--- src/rtl/mem_arbiter.sv ---
// mem_arbiter -- shares one RAM port between two requesters.
//
// Device 0 is instruction fetch, device 1 is the load/store data path. Whole
// transactions are serialised: a winner is picked in IDLE, its request is
// registered onto the RAM port, and the arbiter stays BUSY until the RAM
// acknowledges (or the watchdog gives up). Every transaction is followed by
// at least one IDLE cycle.
//
// Build option:
//   MEM_ARB_ROUND_ROBIN_EN  defined   -> ties go to the device that did not
//                                        complete the previous transaction
//                           undefined -> fixed priority, device 1 wins ties
//
// Ports:
//   clk, reset                 clock, synchronous active-high reset
//   device_N_mem_en/addr/di/we request from device N (held until acked)
//   device_N_do_ack            one-cycle completion pulse to device N
//   mem_do                     read data (valid with a device ack)
//   ram_mem_en/addr/di/we      registered request to the RAM controller
//   ram_burst_en               always 0
//   ram_do_ack, ram_do         RAM completion and read data
//   grant                      one-hot current owner, 00 when idle
//   timeout_err                one-cycle pulse when the watchdog aborts
//
// States:
//   IDLE | no transaction outstanding; arbitrate on any request
//   BUSY | RAM request issued; waiting for ram_do_ack or watchdog expiry

module mem_arbiter #(
    parameter int ADDR_W      = 32,
    parameter int DATA_W      = 32,
    parameter int ACK_TIMEOUT = 1023
) (
    input  logic              clk,
    input  logic              reset,

    input  logic              device_0_mem_en,
    input  logic [ADDR_W-1:0] device_0_mem_addr,
    input  logic [DATA_W-1:0] device_0_mem_di,
    input  logic              device_0_mem_we,
    output logic              device_0_do_ack,

    input  logic              device_1_mem_en,
    input  logic [ADDR_W-1:0] device_1_mem_addr,
    input  logic [DATA_W-1:0] device_1_mem_di,
    input  logic              device_1_mem_we,
    output logic              device_1_do_ack,

    output logic [DATA_W-1:0] mem_do,

    output logic              ram_mem_en,
    output logic [ADDR_W-1:0] ram_mem_addr,
    output logic [DATA_W-1:0] ram_mem_di,
    output logic              ram_mem_we,
    output logic              ram_burst_en,
    input  logic              ram_do_ack,
    input  logic [DATA_W-1:0] ram_do,

    output logic [1:0]        grant,
    output logic              timeout_err
);

    typedef enum logic {
        IDLE = 1'b0,
        BUSY = 1'b1
    } state_t;

    localparam logic [15:0] TIMEOUT_CNT = 16'(ACK_TIMEOUT);
    localparam bit          WD_EN       = (ACK_TIMEOUT != 0);

    state_t              state, state_nxt;
    logic [15:0]         wd_count, wd_count_nxt;
    logic                last_grant, last_grant_nxt;   // 1 = device 1
    logic [1:0]          grant_nxt;
    logic                ram_mem_en_nxt;
    logic [ADDR_W-1:0]   ram_mem_addr_nxt;
    logic [DATA_W-1:0]   ram_mem_di_nxt;
    logic                ram_mem_we_nxt;
    logic                timeout_err_nxt;
    logic                any_req;
    logic                pick_dev1;
    logic                ack_ok;
    logic                wd_expire;

    assign ram_burst_en = 1'b0;
    assign mem_do       = ram_do;
    assign any_req      = device_0_mem_en | device_1_mem_en;

    // Acks are only forwarded in BUSY; a reset in the ack cycle discards it.
    assign ack_ok          = (state == BUSY) && ram_do_ack && !reset;
    assign device_0_do_ack = ack_ok && grant[0];
    assign device_1_do_ack = ack_ok && grant[1];

    // Fires in the last permitted BUSY cycle so the abort lands after exactly
    // ACK_TIMEOUT cycles without an ack.
    assign wd_expire = WD_EN && ((wd_count + 16'd1) == TIMEOUT_CNT);

`ifdef MEM_ARB_ROUND_ROBIN_EN
    always_comb begin
        if (device_0_mem_en && device_1_mem_en) begin
            pick_dev1 = !last_grant;
        end else begin
            pick_dev1 = device_1_mem_en;
        end
    end
`else
    assign pick_dev1 = device_1_mem_en;
`endif

    always_comb begin
        state_nxt        = state;
        wd_count_nxt     = wd_count;
        last_grant_nxt   = last_grant;
        grant_nxt        = grant;
        ram_mem_en_nxt   = ram_mem_en;
        ram_mem_addr_nxt = ram_mem_addr;
        ram_mem_di_nxt   = ram_mem_di;
        ram_mem_we_nxt   = ram_mem_we;
        timeout_err_nxt  = 1'b0;

        case (state)
            IDLE: begin
                if (any_req) begin
                    state_nxt        = BUSY;
                    ram_mem_en_nxt   = 1'b1;
                    wd_count_nxt     = 16'd0;
                    grant_nxt        = pick_dev1 ? 2'b10 : 2'b01;
                    ram_mem_addr_nxt = pick_dev1 ? device_1_mem_addr : device_0_mem_addr;
                    ram_mem_di_nxt   = pick_dev1 ? device_1_mem_di   : device_0_mem_di;
                    ram_mem_we_nxt   = pick_dev1 ? device_1_mem_we   : device_0_mem_we;
                end
            end
            BUSY: begin
                if (ram_do_ack) begin
                    // Ack takes precedence over a simultaneous watchdog expiry.
                    state_nxt      = IDLE;
                    ram_mem_en_nxt = 1'b0;
                    grant_nxt      = 2'b00;
                    last_grant_nxt = grant[1];
                end else if (wd_expire) begin
                    state_nxt       = IDLE;
                    ram_mem_en_nxt  = 1'b0;
                    grant_nxt       = 2'b00;
                    timeout_err_nxt = 1'b1;
                end else begin
                    wd_count_nxt = wd_count + 16'd1;
                end
            end
            default: begin
                state_nxt = IDLE;
            end
        endcase
    end

    always_ff @(posedge clk) begin
        if (reset) begin
            state        <= IDLE;
            wd_count     <= 16'd0;
            last_grant   <= 1'b1;
            grant        <= 2'b00;
            ram_mem_en   <= 1'b0;
            ram_mem_addr <= '0;
            ram_mem_di   <= '0;
            ram_mem_we   <= 1'b0;
            timeout_err  <= 1'b0;
        end else begin
            state        <= state_nxt;
            wd_count     <= wd_count_nxt;
            last_grant   <= last_grant_nxt;
            grant        <= grant_nxt;
            ram_mem_en   <= ram_mem_en_nxt;
            ram_mem_addr <= ram_mem_addr_nxt;
            ram_mem_di   <= ram_mem_di_nxt;
            ram_mem_we   <= ram_mem_we_nxt;
            timeout_err  <= timeout_err_nxt;
        end
    end

endmodule

--- config.mk ---
export PLATFORM = ihp-sg13g2
export DESIGN_NAME = mem_arbiter
export DESIGN_NICKNAME = d
export VERILOG_FILES = /design/src/rtl/mem_arbiter.sv
export SDC_FILE = /design/constraint.sdc
export NUM_CORES = 1
export LEC_CHECK = 0
export ABC_AREA = 1
export BUFFER_PORTS_ARGS = -buffer_cell sg13g2_buf_2
export CAP_MARGIN = 30
export CELL_PAD_IN_SITES_DETAIL_PLACEMENT = 0
export CELL_PAD_IN_SITES_GLOBAL_PLACEMENT = 1
export CORE_MARGIN = 24
export CORE_UTILIZATION = 30
export DETAILED_ROUTE_END_ITERATION = 6
export PLACE_DENSITY = 0.83
export SETUP_SLACK_MARGIN = 0.02
export SLEW_MARGIN = 10
export SYNTH_ARGS = -nofsm -noshare
export SYNTH_HDL_FRONTEND = slang
export SYNTH_SLANG_ARGS = --single-unit
--- constraint.sdc ---
create_clock -name clk -period 2 [get_ports clk]
set_input_delay 0.1 -clock clk [delete_from_list [all_inputs] [get_ports clk]]
set_output_delay 0.1 -clock clk [all_outputs]
set_load 0.03 [all_outputs]
==> out/metrics.cfg <==
[clock_tree]
h-tree-depth=4
clock_latency_ns=0.30
cts_tree=done
numCtsBuffers=17
clk_pin_slew_ns=0.03
clock-sinks=86
clock_path_buffers=2
clockRootBuffer=buf_8

[critical_path]
path_class=flop to flop
cp-start-kind=flop
critPathArrivalTime_ns=2.01
critPathRequiredTime_ns=2.18
path_max_fanout=8
crit_path_end_kind=flop

[yosys]
synth_top_area_cell=dfrbpq_1
synthCells=583
synth_seq_area_share_pct=48.8
ys_ff_latch=86
synth_ff_type=dfrbpq_1
synth.distinct_cells=24
syn_area_um2=8630
synth_top_area_share_pct=48.8
yosysWarnings=1
synthTopCellsByArea=dfrbpq_1 49%, a21oi_1 15%, o21ai_1 7.0%
synth_area_per_cell_um2=14.8

[floorplan]
core_area_um2=28200
die_w_um=218
rows=44
n_tap_cell=0
die_height_um=218
start_util_pct=30.6
die-area_um2=47400
io_pins=271

[timing]
drv_fanout=1
rsz0062_at_grt=true
drv_slew=0
worstMarginPinSlew_ns=0.238
hold_viol_final=0
min_period_ns=1.82
maxSlewHeadroom_pct=90.5
post-route-period-util_pct=91.2
fin_skew_ns=0.00316
clock.fmax_mhz=548
setup_viol=0
fin_tns_setup_ns=0

[detailed_routing]
first_pass_iters=4
finalWirelength_um=23200
wl_per_cell_um=24.9
vias=4634
drtAntennaViolNets=0
route.detailed.drc=0
via_per_inst=4.98
drtIter0Drc=173

[global_route]
globalRouteOverflowTotal=0
grt_pass1_wl_um=34600
track_usage_pct=6.52
grt_max_degree=17
antenna_found_initial=0
grt_pass1_vias=4991

[placed_design]
hpwl_um=19000
dpl_cell_area_um2=11000
numPortBuffers=205
routabilityCongestion=0.580

[run_status]
status=complete, but fails checks
violations=max-fanout violations

[cells_and_area]
fillers=1748
antenna_cells_inserted=0
syn2layout_area_growth_pct=43.6
fin_nets=1090
layout-drive-gt1-share_pct=30.7
finish.instance_area_um2=12400

[power_and_ir_drop]
peakVddDrop_v=0.00531
powerDensity_nw_per_um2=411
total_leakage_power_nw=1070

[job]
max-cap-violations=0

[min_path]
hold_path.class=primary input to flop

[placed cells by master (no fill, tap or decap), types with 3 or more instances in the layout]
cell type	Yosys	final
dfrbpq_1	86	82
o21ai_1	67	67
inv_1	21	31
nand2_1	25	25
nor2_2	18	19
dfrbpq_2	0	4
nand4_1	4	4
a21oi_1	138	138
nor2b_1	65	65
xnor2_1	5	5
buf_1	73	75
nand2b_1	3	3
tiehi	1	86
nand2_2	33	33
buf_16	0	16
nor4_1	4	4
buf_4	1	3
buf_2	1	207
nand3b_1	3	3
nor2_1	21	20
dlygate4sd3_1	0	27
nand3_1	6	6
[synthesized netlist by cell type (2+ instances only)]
cell type  count
nor2_2        18
o21ai_1       67
xor2_1         2
buf_1         73
xnor2_1        5
nand3_1        6
nor4_1         4
dfrbpq_1      86
nand3b_1       3
nor2_1        21
nor3_2         2
nand4_1        4
nand2b_1       3
inv_1         21
a21oi_1      138
nor2b_1       65
nand2_1       25
buf_8          2
nand2_2       33
[worst paths after layout]
| path | cells after the start | endpoint | slack, ns | start |
|---|---|---|---|---|
| worst min register to register | 2 | ram_mem_en$_SDFFE_PP0P_ | 0.30 | ram_mem_en$_SDFFE_PP0P_ |
| worst max register to register | 18 | wd_count[10]$_SDFFE_PP0P_ | 0.18 | wd_count[0]$_SDFFE_PP0P_ |
| worst max-delay path | 18 | wd_count[10]$_SDFFE_PP0P_ | 0.18 | wd_count[0]$_SDFFE_PP0P_ |
| worst min-delay path | 3 | ram_mem_di[5]$_SDFFE_PP0P_ | 0.02 | device_1_mem_di[5] |
[critical path, cell delays in order (launching register included)]
cell and delay, ns:
dfrbpq_2 0.19, nand2_2 0.07, nor2_2 0.08, nand4_1 0.14, nor3_2 0.16, nand4_1 0.11
buf_2 0.12, xnor2_1 0.12, nor2_2 0.08, nand2_2 0.05, nor2_2 0.06, nand2_2 0.06
nand2_2 0.05, nand2_2 0.09, buf_4 0.10, buf_4 0.09, nand2_2 0.04, nand2_2 0.04
nor2_2 0.05
[where the power goes]
group / internal (mW) / total (mW) / switching (mW)
clock network: 1.21 / 1.76 / 0.551
registers: 2.52 / 2.58 / 0.0605
logic: 0.311 / 0.751 / 0.440
total: 4.05 / 5.10 / 1.05
[per-layer routing]
metal,vias to the layer above,global-route usage [%],routed length [um]
Metal2,1999,15.3,12100
Metal4,2,0.341,578
Metal1,2583,-,-
Metal3,50,10.9,10500
Metal5,-,0,5
[registers in the layout (all words and copies together) (netlist names)]
signal,count
ram_mem_addr,32
ram_mem_di,32
wd_count,16
grant,2
ram_mem_en,1
ram_mem_we,1
state,1
timeout_err,1
[kinds of logic after synthesis]
group           synth area share (%)
compound gates                  21.5
buf+inv                         8.28
xor+xnor                        1.18
simple gates                    20.0
flops                           48.8
other cells                    0.168
[timing repair]
action	in CTS	in global routing
endpoints found under the setup margin	2	16
resized for setup	0	9
setup buffers	2	11
pin swaps	1	5
hold endpoints to repair	30	0
hold buffers	28	0
[area by class of cell]
cell class,count,area [um2],share of cell area (%)
Sequential cell,86,4220,34.1
Clock buffer,17,749,6.05
Inverter,21,114,0.922
Timing Repair Buffer,313,2930,23.6
Clock inverter,10,54.4,0.439
Tie cell,87,631,5.10
Multi-Input combinational cell,397,3690,29.8
[metrics by stage]
stage	util (%)	hold slack [ns]	setup slack, ns	std cells	power (mW)
finish	44.0	0.0184	0.175	931	5.10
floorplan	-	0.161	0.239	668	3.06
detailed placement	39.1	0.200	0.0301	864	3.31
global route	44.0	0.00436	-0.000578	931	5.31
global placement	39.1	0.200	0.125	864	3.30
CTS	43.6	0.00202	0.0506	921	5.14
Note: power is estimated with default switching activity, not from simulation.
